## config.mk

```make
export PLATFORM = ihp-sg13g2
export DESIGN_NAME = alu_sequencer
export DESIGN_NICKNAME = d
export VERILOG_FILES = /design/src/rtl/alu_sequencer.sv
export SDC_FILE = /design/constraint.sdc
export NUM_CORES = 1
export LEC_CHECK = 0
export ABC_CLOCK_PERIOD_IN_PS = 2200
export BUFFER_PORTS_ARGS = -buffer_cell sg13g2_buf_2
export CAP_MARGIN = 30
export CORE_ASPECT_RATIO = 0.8
export CORE_UTILIZATION = 50
export CTS_CLUSTER_SIZE = 5
export DETAILED_ROUTE_END_ITERATION = 10
export GPL_TIMING_DRIVEN = 0
export PLACE_DENSITY = 0.84
export SLEW_MARGIN = 20
export SYNTH_ARGS = -nofsm -noshare
export SYNTH_HDL_FRONTEND = slang
export SYNTH_SLANG_ARGS = --single-unit
```

## constraint.sdc

```tcl
create_clock -name clk -period 2.2 [get_ports clk]
set_clock_uncertainty 0.2 [all_clocks]
set_input_delay 0 -clock clk [delete_from_list [all_inputs] [get_ports clk]]
set_output_delay 0 -clock clk [all_outputs]
set_load 0.01 [all_outputs]
```

## src/rtl/alu_sequencer.sv

```systemverilog
// Fetch/read/execute control path driving the 8-bit alu from program memory.
// Define ALU_SEQ_SKIP_EN to build the BTFSC/BTFSS skip logic.
module alu_sequencer (
    input  logic        clk,
    input  logic        reset,
    output logic [10:0] pm_addr,
    output logic        pm_req,
    input  logic        pm_ack,
    input  logic [13:0] pm_data,
    output logic [6:0]  rf_addr,
    input  logic [7:0]  rf_rdata,
    output logic [7:0]  rf_wdata,
    output logic        rf_we,
    output logic [3:0]  alu_inst,
    output logic [2:0]  alu_bit,
    output logic [7:0]  alu_a,
    output logic [7:0]  alu_b,
    input  logic [7:0]  alu_ans,
    input  logic        alu_carry,
    output logic [7:0]  w_reg,
    output logic        flag_z,
    output logic        flag_c,
    output logic        instr_done
);

    typedef enum logic [1:0] {BOOT, FETCH, READ, EXEC} state_t;

    localparam logic [15:0] C_OPS  = 16'h810C;
    localparam logic [15:0] Z_OPS  = 16'h16FF;
    localparam logic [15:0] LIT_OK = 16'h049D;

    state_t      state, state_nx;
    logic [10:0] pc, pc_nx;
    logic [13:0] ir;
    logic [7:0]  w;
    logic        z, c;

    logic is_byte, is_bit, is_goto, is_lit;
    logic is_bcf, is_bsf, lit_ok, alu_en;
    logic write_w, write_f, upd_z, upd_c, skip;

    assign is_byte = (ir[13:12] == 2'b00);
    assign is_bit  = (ir[13:12] == 2'b01);
    assign is_goto = (ir[13:12] == 2'b10);
    assign is_lit  = (ir[13:12] == 2'b11);
    assign is_bcf  = is_bit && (ir[11:10] == 2'b00);
    assign is_bsf  = is_bit && (ir[11:10] == 2'b01);
    assign lit_ok  = LIT_OK[ir[11:8]];
    assign alu_en  = is_byte || (is_lit && lit_ok);

    assign write_w = (is_byte && !ir[7]) || (is_lit && lit_ok);
    assign write_f = (is_byte && ir[7]) || is_bcf || is_bsf;
    assign upd_z   = alu_en && Z_OPS[alu_inst];
    assign upd_c   = alu_en && C_OPS[alu_inst];

`ifdef ALU_SEQ_SKIP_EN
    // BTFSC (ir[10]=0) skips on a clear bit, BTFSS (ir[10]=1) on a set bit
    assign skip = is_bit && ir[11] && (rf_rdata[ir[9:7]] == ir[10]);
`else
    assign skip = 1'b0;
`endif

    assign pm_addr  = pc;
    assign rf_addr  = ir[6:0];
    assign rf_wdata = alu_ans;
    assign alu_a    = w;
    assign alu_bit  = is_bit ? ir[9:7] : 3'd0;
    assign w_reg    = w;
    assign flag_z   = z;
    assign flag_c   = c;

    always_comb begin
        alu_inst = 4'd0;
        unique case (1'b1)
            is_byte, is_lit: alu_inst = ir[11:8];
            is_bcf:          alu_inst = 4'd14;
            is_bsf:          alu_inst = 4'd13;
            default:         alu_inst = 4'd0;
        endcase
    end

    always_comb begin
        alu_b = 8'd0;
        if (state != BOOT) begin
            unique case (1'b1)
                is_byte, is_bit: alu_b = rf_rdata;
                is_lit:          alu_b = ir[7:0];
                default:         alu_b = 8'd0;
            endcase
        end
    end

    always_comb begin
        state_nx   = state;
        pc_nx      = pc;
        pm_req     = 1'b0;
        rf_we      = 1'b0;
        instr_done = 1'b0;
        unique case (state)
            BOOT: state_nx = FETCH;
            FETCH: begin
                pm_req = 1'b1;
                if (pm_ack) state_nx = READ;
            end
            READ: state_nx = EXEC;
            EXEC: begin
                instr_done = 1'b1;
                rf_we      = write_f;
                state_nx   = FETCH;
                if (is_goto)   pc_nx = ir[10:0];
                else if (skip) pc_nx = pc + 11'd2;
                else           pc_nx = pc + 11'd1;
            end
            default: state_nx = BOOT;
        endcase
    end

    always_ff @(posedge clk or negedge reset) begin
        if (!reset) begin
            state <= BOOT;
            pc    <= 11'd0;
            ir    <= 14'd0;
            w     <= 8'd0;
            z     <= 1'b0;
            c     <= 1'b0;
        end else begin
            state <= state_nx;
            if (state == FETCH && pm_ack) ir <= pm_data;
            if (state == EXEC) begin
                pc <= pc_nx;
                if (write_w) w <= alu_ans;
                if (upd_z)   z <= (alu_ans == 8'd0);
                if (upd_c)   c <= alu_carry;
            end
        end
    end

endmodule

```

==> impl_metrics.json, run 1 <==
{
  "status": "complete, no violations",
  "path_max_fanout": 8,
  "worst_setup_hold_path_clk_slew_ps": 40,
  "slew_headroom_pct": 86.9,
  "synth_area_leader_cell": "dfrbpq_1",
  "design.die.area_sq_um": 15300,
  "worstMarginPinSlew_ps": 328,
  "most_used_standard_cells_in_the_synthesized_netlist": "dfrbpq_1, buf_1, mux2_1, o21ai_1, a22oi_1",
  "num_vias": 2303,
  "max_freq_ghz": 0.610,
  "detail_route.vias_per_cell": 5.77,
  "cts.root.buffer_cell": "buf_4",
  "route.final.wire_length_um": 10300,
  "numClockSinks": 37,
  "setup_tns_ps": 0,
  "row_count": 20,
  "gpl.final_weighted_congestion": 0.539,
  "worstSetupPathType": "flip-flop to flip-flop",
  "firstDrtPassIters": 4,
  "first_global_vias": 2341,
  "drv_slew": 0,
  "period_share_pct": 74.5,
  "ir_worst_vdd_mv": 6.52,
  "global_route.usage.metal3_pct": 13.1,
  "io-pin-count": 96,
  "placement.io_buffers": 95,
  "critical_path_at_ps": 1540,
  "total_power_w": 0.00321,
  "total_leakage_power_nw": 165,
  "wl_per_cell_um": 25.8,
  "syn_area_per_cell_sq_um": 16.2,
  "critical_path.startpoint_type": "flip-flop",
  "finalWorstPathRequiredPeriod_ps": 1640,
  "worstSkewPairLatency_ps": 230,
  "yosys_most_used_dff": "dfrbpq_1",
  "synth-seq-area-share_pct": 46.4,
  "die_height_um": 114,
  "area_of_all_sequential_standard_cells_sq_um": 1810,
  "final_layout_size_suffix_gt1_share_pct": 30.8,
  "yosys_warnings": 1,
  "tritoncts": "built",
  "grt-ovfl-total": 0,
  "synth.area.top_cells": "dfrbpq_1, mux2_1, o21ai_1",
  "synth_cell_type_count": 30,
  "cp-end-kind": "flip-flop",
  "global_route.usage.total_pct": 9.56,
  "clock_buffer_count_from_cts": 9,
  "width_of_the_die_um": 134,
  "design.core.area_sq_um": 7440,
  "timing.max_cap.violations": 0,
  "syn_inst": 241,
  "post_synth_instance_area_sq_um": 3900,
  "cts.repair.resized": 0,
  "grt_util_metal4_pct": 0.0956,
  "regToRegSetupSlack_ps": 560,
  "antenna_left": 0,
  "grt_first_pass_wirelength_um": 15800,
  "postSynthNetCount": 275,
  "htreeDepth": 3,
  "cts_setup_buffers": 0,
  "power_density_over_cell_area_nw_per_um2": 577,
  "grt_start_max_net_pins": 9,
  "fanout_violations": 0,
  "grt_use_metal2_pct": 27.0,
  "synth_seq_cells": 37,
  "drc": 0,
  "grt_peak_use_layer": "Metal2",
  "ctsLongestPathBuffers": 2,
  "antenna_diode_count": 0,
  "fillers": 323,
  "worst_ep_required_time_ps": 2100,
  "netlist.area_leader.share_pct": 46.4,
  "start_util_pct": 52.5,
  "flow.area_growth_from_synthesis_pct": 42.5,
  "multiInputGateArea_sq_um": 1650,
  "final-setup-viol-count": 0,
  "nWellTaps": 0,
  "hold_viol": 0,
  "rsz0062_at_grt": "no",
  "hold_path.class": "input pin to output port",
  "num-nets-final": 432,
  "post-synth-top-count-cell": "dfrbpq_1",
  "number_of_antenna_violations_at_the_first_check_in_global_routing": 0,
  "drt_iter0_drc": 255,
  "post-dp-hpwl_um": 7520
}
==> state kept, by name (all words and copies together) (netlist names) <==
signal and flops:
alu_a 8, state 2, pm_addr 11, flag_z 1, ir 14, flag_c 1
==> area by class of cell <==
| class | count | share of cell area [%] |
|---|---|---|
| Sequential cell | 37 | 32.6 |
| Buffer | 38 | 6.33 |
| Multi-Input combinational cell | 150 | 29.7 |
| Clock inverter | 3 | 0.293 |
| Timing Repair Buffer | 146 | 27.2 |
| Clock buffer | 9 | 2.35 |
| Inverter | 16 | 1.57 |
==> through the flow <==
step / hold slack (ps) / setup WS, ps / instance area, sq um / instances / utilization [%]
6_report: 41.2 / 560 / 5560 / 399 / 74.8
5_1_grt: 51.9 / 445 / 5560 / 399 / 74.8
4_1_cts: 34.6 / 604 / 5560 / 399 / 74.8
3_5_place_dp: -6.55 / 628 / 4910 / 356 / 66.0
3_3_place_gp: -8.75 / 957 / 4770 / 336 / 64.1
2_1_floorplan: -133 / 1020 / 3900 / 241 / -
==> what timing repair did <==
action,in CTS,in global routing
hold buffers,31,0
hold endpoints to repair,27,0
endpoints found under the setup margin,0,0
==> path summary, 6_finish.rpt <==
check / to / start / cells after the start
setup / recovery: pm_addr[6] / state[1] / 9
hold / removal: alu_b[7] / rf_rdata[7] / 4
setup reg to reg: pm_addr[6] / state[1] / 9
hold reg to reg: flag_z / flag_z / 1
max in group asynchronous: ir[7] / reset / 5
min in group asynchronous: ir[2] / reset / 3
==> cells by family (layout without fill, tap and decap cells) <==
group / count (synthesis) / in the layout / share of synthesized area, %
buf+inv: 54 / 212 / 11.2
mux: 25 / 25 / 11.6
simple gates: 66 / 66 / 15.2
xor+xnor: 1 / 1 / 0.372
compound gates: 58 / 58 / 15.1
flops: 37 / 37 / 46.4
==> per-layer routing <==
| metal | vias up | wire, um | share of wire, % |
|---|---|---|---|
| Metal2 | 1044 | 5630 | 55 |
| Metal5 | - | 11 | 0.11 |
| Metal1 | 1168 | - | - |
| Metal3 | 89 | 4040 | 39 |
| Metal4 | 2 | 614 | 6.0 |
==> worst max-delay path: stages, from the launching register on <==
cell      delay (ps)
dfrbpq_1         220
nand2_2           90
buf_1            170
inv_1             70
buf_2            100
buf_1            170
buf_2            140
buf_1            180
o21ai_1           90
a22oi_1           80
==> cell usage in the layout, fill, tap and decap left out, drive strengths merged, types with 5 or more instances in the layout <==
cell         synthesis  routed
a21oi                7       7
o21ai               25      25
a22oi               20      20
mux2                25      25
nor2                15      15
and2                 8       8
nand2               12      12
buf                 38     162
nand3                5       5
inv                 16      19
dfrbpq              37      37
nor3                 6       6
dlygate4sd3          0      31
nand4                5       5
==> power by group <==
| group | internal [W] | switching [W] | total (W) |
|---|---|---|---|
| sequential | 0.00128 | 0.000175 | 0.00146 |
| clock | 0.000154 | 0.000156 | 0.000310 |
| combinational | 0.000741 | 0.000702 | 0.00144 |
No activity file was read; power rests on OpenSTA's default activity.
==> inputs of run 2 (changes only) <==
--- a/config.mk
+++ b/config.mk
@@ -5,15 +5,16 @@
 export SDC_FILE = /design/constraint.sdc
 export NUM_CORES = 1
 export LEC_CHECK = 0
-export ABC_CLOCK_PERIOD_IN_PS = 2200
+export ABC_AREA = 1
+export ABC_CLOCK_PERIOD_IN_PS = 1300
 export BUFFER_PORTS_ARGS = -buffer_cell sg13g2_buf_2
 export CAP_MARGIN = 30
 export CORE_ASPECT_RATIO = 0.8
-export CORE_UTILIZATION = 50
+export CORE_UTILIZATION = 45
 export CTS_CLUSTER_SIZE = 5
 export DETAILED_ROUTE_END_ITERATION = 10
 export GPL_TIMING_DRIVEN = 0
-export PLACE_DENSITY = 0.84
+export PLACE_DENSITY = 0.8
 export SLEW_MARGIN = 20
 export SYNTH_ARGS = -nofsm -noshare
 export SYNTH_HDL_FRONTEND = slang
==> constraint.sdc (replaced) <==
create_clock -name clk -period 1.3 [get_ports clk]
set_clock_uncertainty 0.2 [all_clocks]
set_input_delay 0 -clock clk [delete_from_list [all_inputs] [get_ports clk]]
set_output_delay 0 -clock clk [all_outputs]
set_load 0.01 [all_outputs]
==> impl_metrics.json, run 2 <==
{
  "status": "complete, but fails checks",
  "failed_checks": "negative hold slack, negative setup slack",
  "cts.root.buffer_cell": "buf_4",
  "grt-ovfl-total": 0,
  "design.die.area_sq_um": 16000,
  "yosys_most_used_dff": "dfrbpq_1",
  "clock_buffer_count_from_cts": 9,
  "route.final.wire_length_um": 12600,
  "worst_setup_hold_path_clk_slew_ps": 50,
  "numClockSinks": 37,
  "yosys_warnings": 1,
  "finalInstanceArea_sq_um": 5840,
  "grt_start_max_net_pins": 9,
  "yosys-mux-area-fraction_pct": 3.40,
  "hold_path.class": "input pin to flip-flop",
  "finalWorstPathRequiredPeriod_ps": 1530,
  "width_of_the_die_um": 137,
  "hold_viol": 2,
  "io-pin-count": 96,
  "mostFrequentLayoutCells": "buf_2, buf_1, nand2_1, inv_1, dfrbpq_1",
  "final_layout_size_suffix_gt1_share_pct": 36.7,
  "critical_path_at_ps": 1440,
  "wl_per_cell_um": 27.5,
  "finalHoldWorstSlack_ps": -206,
  "worstSkewPairLatency_ps": 230,
  "final-setup-viol-count": 14,
  "rsz0062_at_grt": "yes",
  "syn_inst": 269,
  "placed_cells_incl_taps": 377,
  "drv_slew": 0,
  "start_util_pct": 46.5,
  "cp-end-kind": "flip-flop",
  "drc": 0,
  "setup_slack_ps": -228,
  "max_freq_ghz": 0.654,
  "antenna_left": 0,
  "worstSetupPathType": "flip-flop to flip-flop",
  "post_synth_instance_area_sq_um": 3740,
  "htreeDepth": 3,
  "synth-seq-area-share_pct": 48.5,
  "ir_worst_vdd_mv": 11.6,
  "synth-compound-area-share_pct": 13.9,
  "registers.top_by_ff_count": "ir",
  "design.core.area_sq_um": 8040,
  "first_global_vias": 2392,
  "mostFrequentLayoutCell": "buf_2",
  "number_of_flip_flops_under_the_largest_register_name": 14,
  "postSynthNetCount": 303,
  "synth_comb_area_leader": "simple AND/OR/NAND/NOR gates",
  "num_vias": 2769,
  "post-dp-hpwl_um": 7470,
  "drt_iter0_drc": 286,
  "timing.max_cap.violations": 0,
  "total_power_w": 0.00593,
  "synth-xor-area-share_pct": 1.16,
  "fillers": 337,
  "detailed_place.area_sq_um": 4700,
  "gpl.final_weighted_congestion": 0.490,
  "synth_area_leader_cell": "dfrbpq_1",
  "synth.area.top_cells": "dfrbpq_1, nand2_1, o21ai_1",
  "synth_seq_cells": 37,
  "power_density_over_cell_area_nw_per_um2": 1010,
  "num-nets-final": 489,
  "period_share_pct": 118,
  "firstDrtPassIters": 5,
  "flow.area_growth_from_synthesis_pct": 56.2,
  "antenna_diode_count": 0,
  "path_max_fanout": 4,
  "setup_tns_ps": -877,
  "grt_first_pass_wirelength_um": 16900,
  "worstMarginPinSlew_ps": 355,
  "row_count": 21,
  "slew_headroom_pct": 85.8,
  "die_height_um": 117,
  "layoutNonFillerInstCount": 460,
  "ctsLongestPathBuffers": 2,
  "post-synth-top-count-cell": "nand2_1",
  "nWellTaps": 0,
  "global_route.usage.total_pct": 9.41,
  "most_used_standard_cells_in_the_synthesized_netlist": "nand2_1, dfrbpq_1, inv_1",
  "critical_path.startpoint_type": "flip-flop",
  "synth_cell_type_count": 21,
  "detail_route.vias_per_cell": 6.02,
  "post_synth_and_or_nand_nor_area_fraction_pct": 21.3,
  "final_core_util_pct": 72.7,
  "total_leakage_power_nw": 194,
  "placement.io_buffers": 95,
  "netlist.area_leader.share_pct": 48.5,
  "tritoncts": "built",
  "number_of_antenna_violations_at_the_first_check_in_global_routing": 0,
  "syn_area_per_cell_sq_um": 13.9,
  "fanout_violations": 0,
  "worst_ep_required_time_ps": 1210,
  "cts.hold.buffers_added": 25
}
==> run 2: cell count changes after synthesis, sizes merged, moves of 9 or more <==
cell / change
nand3: +10
mux2: -18
nor2: +15
buf: -9
inv: +22
a21oi: +13
nand2: +37
==> run 2: repair_timing <==
item	4_1_cts	5_1_grt
pin swaps	15	29
setup buffers	26	21
endpoints found under the hold margin	40	2
gates resized for setup	26	34
setup endpoints to repair	29	31
==> run 2: worst max-delay path: stages (launching register included) <==
cell	delay, ps
dfrbpq_2	220
buf_2	110
xnor2_1	140
nand2_1	70
nand2_1	130
nor2_1	130
nand2_1	110
nand3_1	60
nand2_1	70
nand2_1	50
nand2_1	60
nand2_1	50
==> run 2: logic make-up after synthesis <==
family,count (synthesis)
flops,37
mux,7
buf+inv,67
compound gates,55
xor+xnor,3
simple gates,100
==> run 2: path summary, 6_finish.rpt <==
check                      slack [ps]  cells past startpoint         end       start
setup / recovery                 -230                     11      flag_z      ir[13]
max in group asynchronous         240                      4  pm_addr[4]       reset
setup reg to reg                 -230                     11      flag_z      ir[13]
hold / removal                   -210                      3    alu_a[5]  alu_ans[5]
hold reg to reg                   100                      2      flag_c      flag_c
min in group asynchronous         300                      3    alu_a[4]       reset
==> run 2: stage by stage <==
stage	worst slack (ps)	hold slack (ps)
after floorplan	7.02	-133
after global placement	-111	-23.5
after detailed placement	-275	-21.9
after CTS	-3.11	-227
after global routing	-241	-212
final	-228	-206
==> run 2: area by class of cell <==
class                           instances  area [sq um]  share of cell area, %
Buffer                                 29           247                   4.22
Timing Repair Buffer                  175          1790                   30.7
Clock inverter                          3          16.3                  0.279
Multi-Input combinational cell        165          1560                   26.6
Clock buffer                           13           160                   2.73
Inverter                               38           245                   4.19
Sequential cell                        37          1830                   31.2
==> run 2: power breakdown <==
part	switching (W)	internal [W]
Combinational	0.00154	0.00127
Clock	0.000295	0.000295
Sequential	0.000309	0.00222
Total	0.00215	0.00378
==> run 2: routing by layer <==
| metal | share of wire, % | GRT usage [%] | wire length (um) | vias up |
|---|---|---|---|---|
| Metal4 | 13 | 0.556 | 1640 | 6 |
| Metal3 | 34 | 11.4 | 4320 | 228 |
| Metal2 | 53 | 28.1 | 6670 | 1279 |
| Metal5 | 0.071 | 0 | 9 | - |
| Metal1 | - | - | - | 1256 |
==> inputs of run 3 (changes only) <==
--- a/config.mk
+++ b/config.mk
@@ -15,6 +15,7 @@
 export DETAILED_ROUTE_END_ITERATION = 10
 export GPL_TIMING_DRIVEN = 0
 export PLACE_DENSITY = 0.8
+export RECOVER_POWER = 100
 export SLEW_MARGIN = 20
 export SYNTH_ARGS = -nofsm -noshare
 export SYNTH_HDL_FRONTEND = slang
==> constraint.sdc (replaced) <==
create_clock -name clk -period 1.3 [get_ports clk]
set_clock_uncertainty 0.2 [all_clocks]
set_input_delay 0.195 -clock clk [delete_from_list [all_inputs] [get_ports clk]]
set_output_delay 0.195 -clock clk [all_outputs]
set_load 0.01 [all_outputs]
==> impl_metrics.json, run 3 (same netlist as run 2, synthesis figures left out) <==
{
  "status": "complete, but fails checks",
  "failed_checks": "negative setup slack",
  "route.final.wire_length_um": 12200,
  "r2r_worst_path_depth": 11,
  "number_of_flip_flops_under_the_largest_register_name": 14,
  "total_leakage_power_nw": 192,
  "cp_num_cells": 11,
  "timing.max_cap.violations": 0,
  "timing.critical_path.buf_inv": 6,
  "cts.root.buffer_cell": "buf_4",
  "detail_route.vias_per_cell": 5.97,
  "ctsLongestPathBuffers": 2,
  "worst_hold_startpoint": "flag_c",
  "fanout_violations": 0,
  "registers.top_by_ff_count": "ir",
  "nWellTaps": 0,
  "antenna_left": 0,
  "worstPathCellList": "buf_4, nor2_2, buf_2, inv_1, nand2_1, nand2_2, inv_2, nand2_2, buf_8, buf_16, o21ai_1",
  "design.core.area_sq_um": 8040,
  "htreeDepth": 3,
  "critical-path-top-cell-by-count": "nand2_2",
  "critical_path.startpoint_type": "flip-flop",
  "num_vias": 2788,
  "tritoncts": "built",
  "slew_headroom_pct": 90.5,
  "worstSkewPairLatency_ps": 230,
  "global_route.usage.total_pct": 9.74,
  "worstMarginPinSlew_ps": 238,
  "grt-ovfl-total": 0,
  "critical_path.max_stage_delay_ps": 200,
  "cp-end-kind": "flip-flop",
  "mostFrequentLayoutCells": "buf_1, buf_2, nand2_1, dfrbpq_1, inv_1",
  "regToRegSetupSlack_ps": -140,
  "first_global_vias": 2524,
  "period_share_pct": 110,
  "setup_slack_ps": -136,
  "number_of_antenna_violations_at_the_first_check_in_global_routing": 0,
  "max_freq_ghz": 0.696,
  "gpl.final_weighted_congestion": 0.490,
  "drt_iter0_drc": 228,
  "rsz0062_at_grt": "yes",
  "final-setup-viol-count": 23,
  "row_count": 21,
  "critical_path_at_ps": 1320,
  "grt_start_max_net_pins": 9,
  "die_height_um": 117,
  "drv_slew": 0,
  "power_density_over_cell_area_nw_per_um2": 997,
  "hold_path.class": "flip-flop to flip-flop",
  "r2r_start": "ir[12]",
  "placement.io_buffers": 95,
  "regToRegEndpoint": "alu_a[2]",
  "start_util_pct": 46.5,
  "slowest_stage": "dfrbpq_2",
  "total_power_w": 0.00579,
  "finalWorstPathRequiredPeriod_ps": 1440,
  "width_of_the_die_um": 137,
  "num-nets-final": 496,
  "placement.setup.worst_slack_ps": -275,
  "antenna_diode_count": 0,
  "path_max_fanout": 8,
  "critPathTopFamily": "buffers and inverters",
  "mostFrequentLayoutCell": "buf_1",
  "design.die.area_sq_um": 16000,
  "wl_per_cell_um": 26.1,
  "worst_ep_required_time_ps": 1190,
  "final_layout_size_suffix_gt1_share_pct": 26.6,
  "setup.worst_path.start": "ir[12]",
  "finalHoldWorstSlack_ps": 93.6,
  "firstDrtPassIters": 4,
  "worst_setup_hold_path_clk_slew_ps": 50,
  "worstSetupPathType": "flip-flop to flip-flop",
  "hold_viol": 0,
  "flow.area_growth_from_synthesis_pct": 55.1,
  "drc": 0,
  "post-dp-hpwl_um": 7470,
  "ir_worst_vdd_mv": 11.2,
  "grt_first_pass_wirelength_um": 17600,
  "clock_buffer_count_from_cts": 9,
  "crit_end": "alu_a[2]",
  "numClockSinks": 37,
  "io-pin-count": 96,
  "fillers": 357
}
run 3: cell types whose count changed in the layout (fill, tap and decap cells not counted), moves of 2 or more:
cell           delta
nand2_1           -2
inv_1             -2
buf_2            -49
buf_1            +58
dlygate4sd3_1     -2
nand2_2           +2
inv_2             +2
run 3: where the power goes:
| group | internal, W | switching (W) |
|---|---|---|
| logic | 0.00117 | 0.00152 |
| clock network | 0.000295 | 0.000287 |
| registers | 0.00222 | 0.000295 |
| total | 0.00369 | 0.00210 |
run 3: worst min-delay path by stage:
stage / end / slack, ps / depth (start not counted)
5_1_grt: flag_c / 110 / 2
6_report: flag_c / 90 / 2
3_5_place_dp: flag_c / 80 / 2
4_1_cts: ir[1] / 50 / 3
2_1_floorplan: state[1] / 80 / 1
3_3_place_gp: flag_z / 80 / 2
run 3: what timing repair did:
item / 4_1_cts / 5_1_grt
setup buffers: 29 / 27
resized for setup: 34 / 33
hold buffers: 23 / 0
hold endpoints to repair: 24 / 0
pin swaps: 19 / 30
endpoints found under the setup margin: 41 / 43
gates cloned: 0 / 0
run 3: layer usage:
layer	track usage, %	wire length, um	up-vias	part of all wire (%)
Metal5	0	51	-	0.42
Metal4	0.848	1470	9	12
Metal3	12.1	4180	237	34
Metal2	28.4	6470	1268	53
Metal1	-	-	1274	-
run 3: area by class of cell:
cell class / instances / area [sq um] / area share [%]
sequential: 37 / 1830 / 31.5
timing repair buffer: 182 / 1750 / 30.1
multi-input combinational: 165 / 1560 / 26.9
inverter: 38 / 249 / 4.28
buffer: 29 / 245 / 4.22
clock buffer: 13 / 160 / 2.75
clock inverter: 3 / 16.3 / 0.281
run 3: through the flow:
step	instance area, sq um	instances	util (%)	setup TNS (ps)
CTS	5620	444	69.9	-76.1
floorplan	3740	269	-	0
finish	5800	467	72.2	-1620
global placement	4600	364	57.3	-973
global route	5800	467	72.2	-3490
detailed placement	4700	377	58.5	-2600
run 3: worst reg2reg max path, stage delays in order, from the launching register on:
cell,delay (ps)
dfrbpq_2,200
buf_4,90
nor2_2,70
buf_2,100
inv_1,50
nand2_1,70
nand2_2,80
inv_2,50
nand2_2,80
buf_8,100
buf_16,80
o21ai_1,120
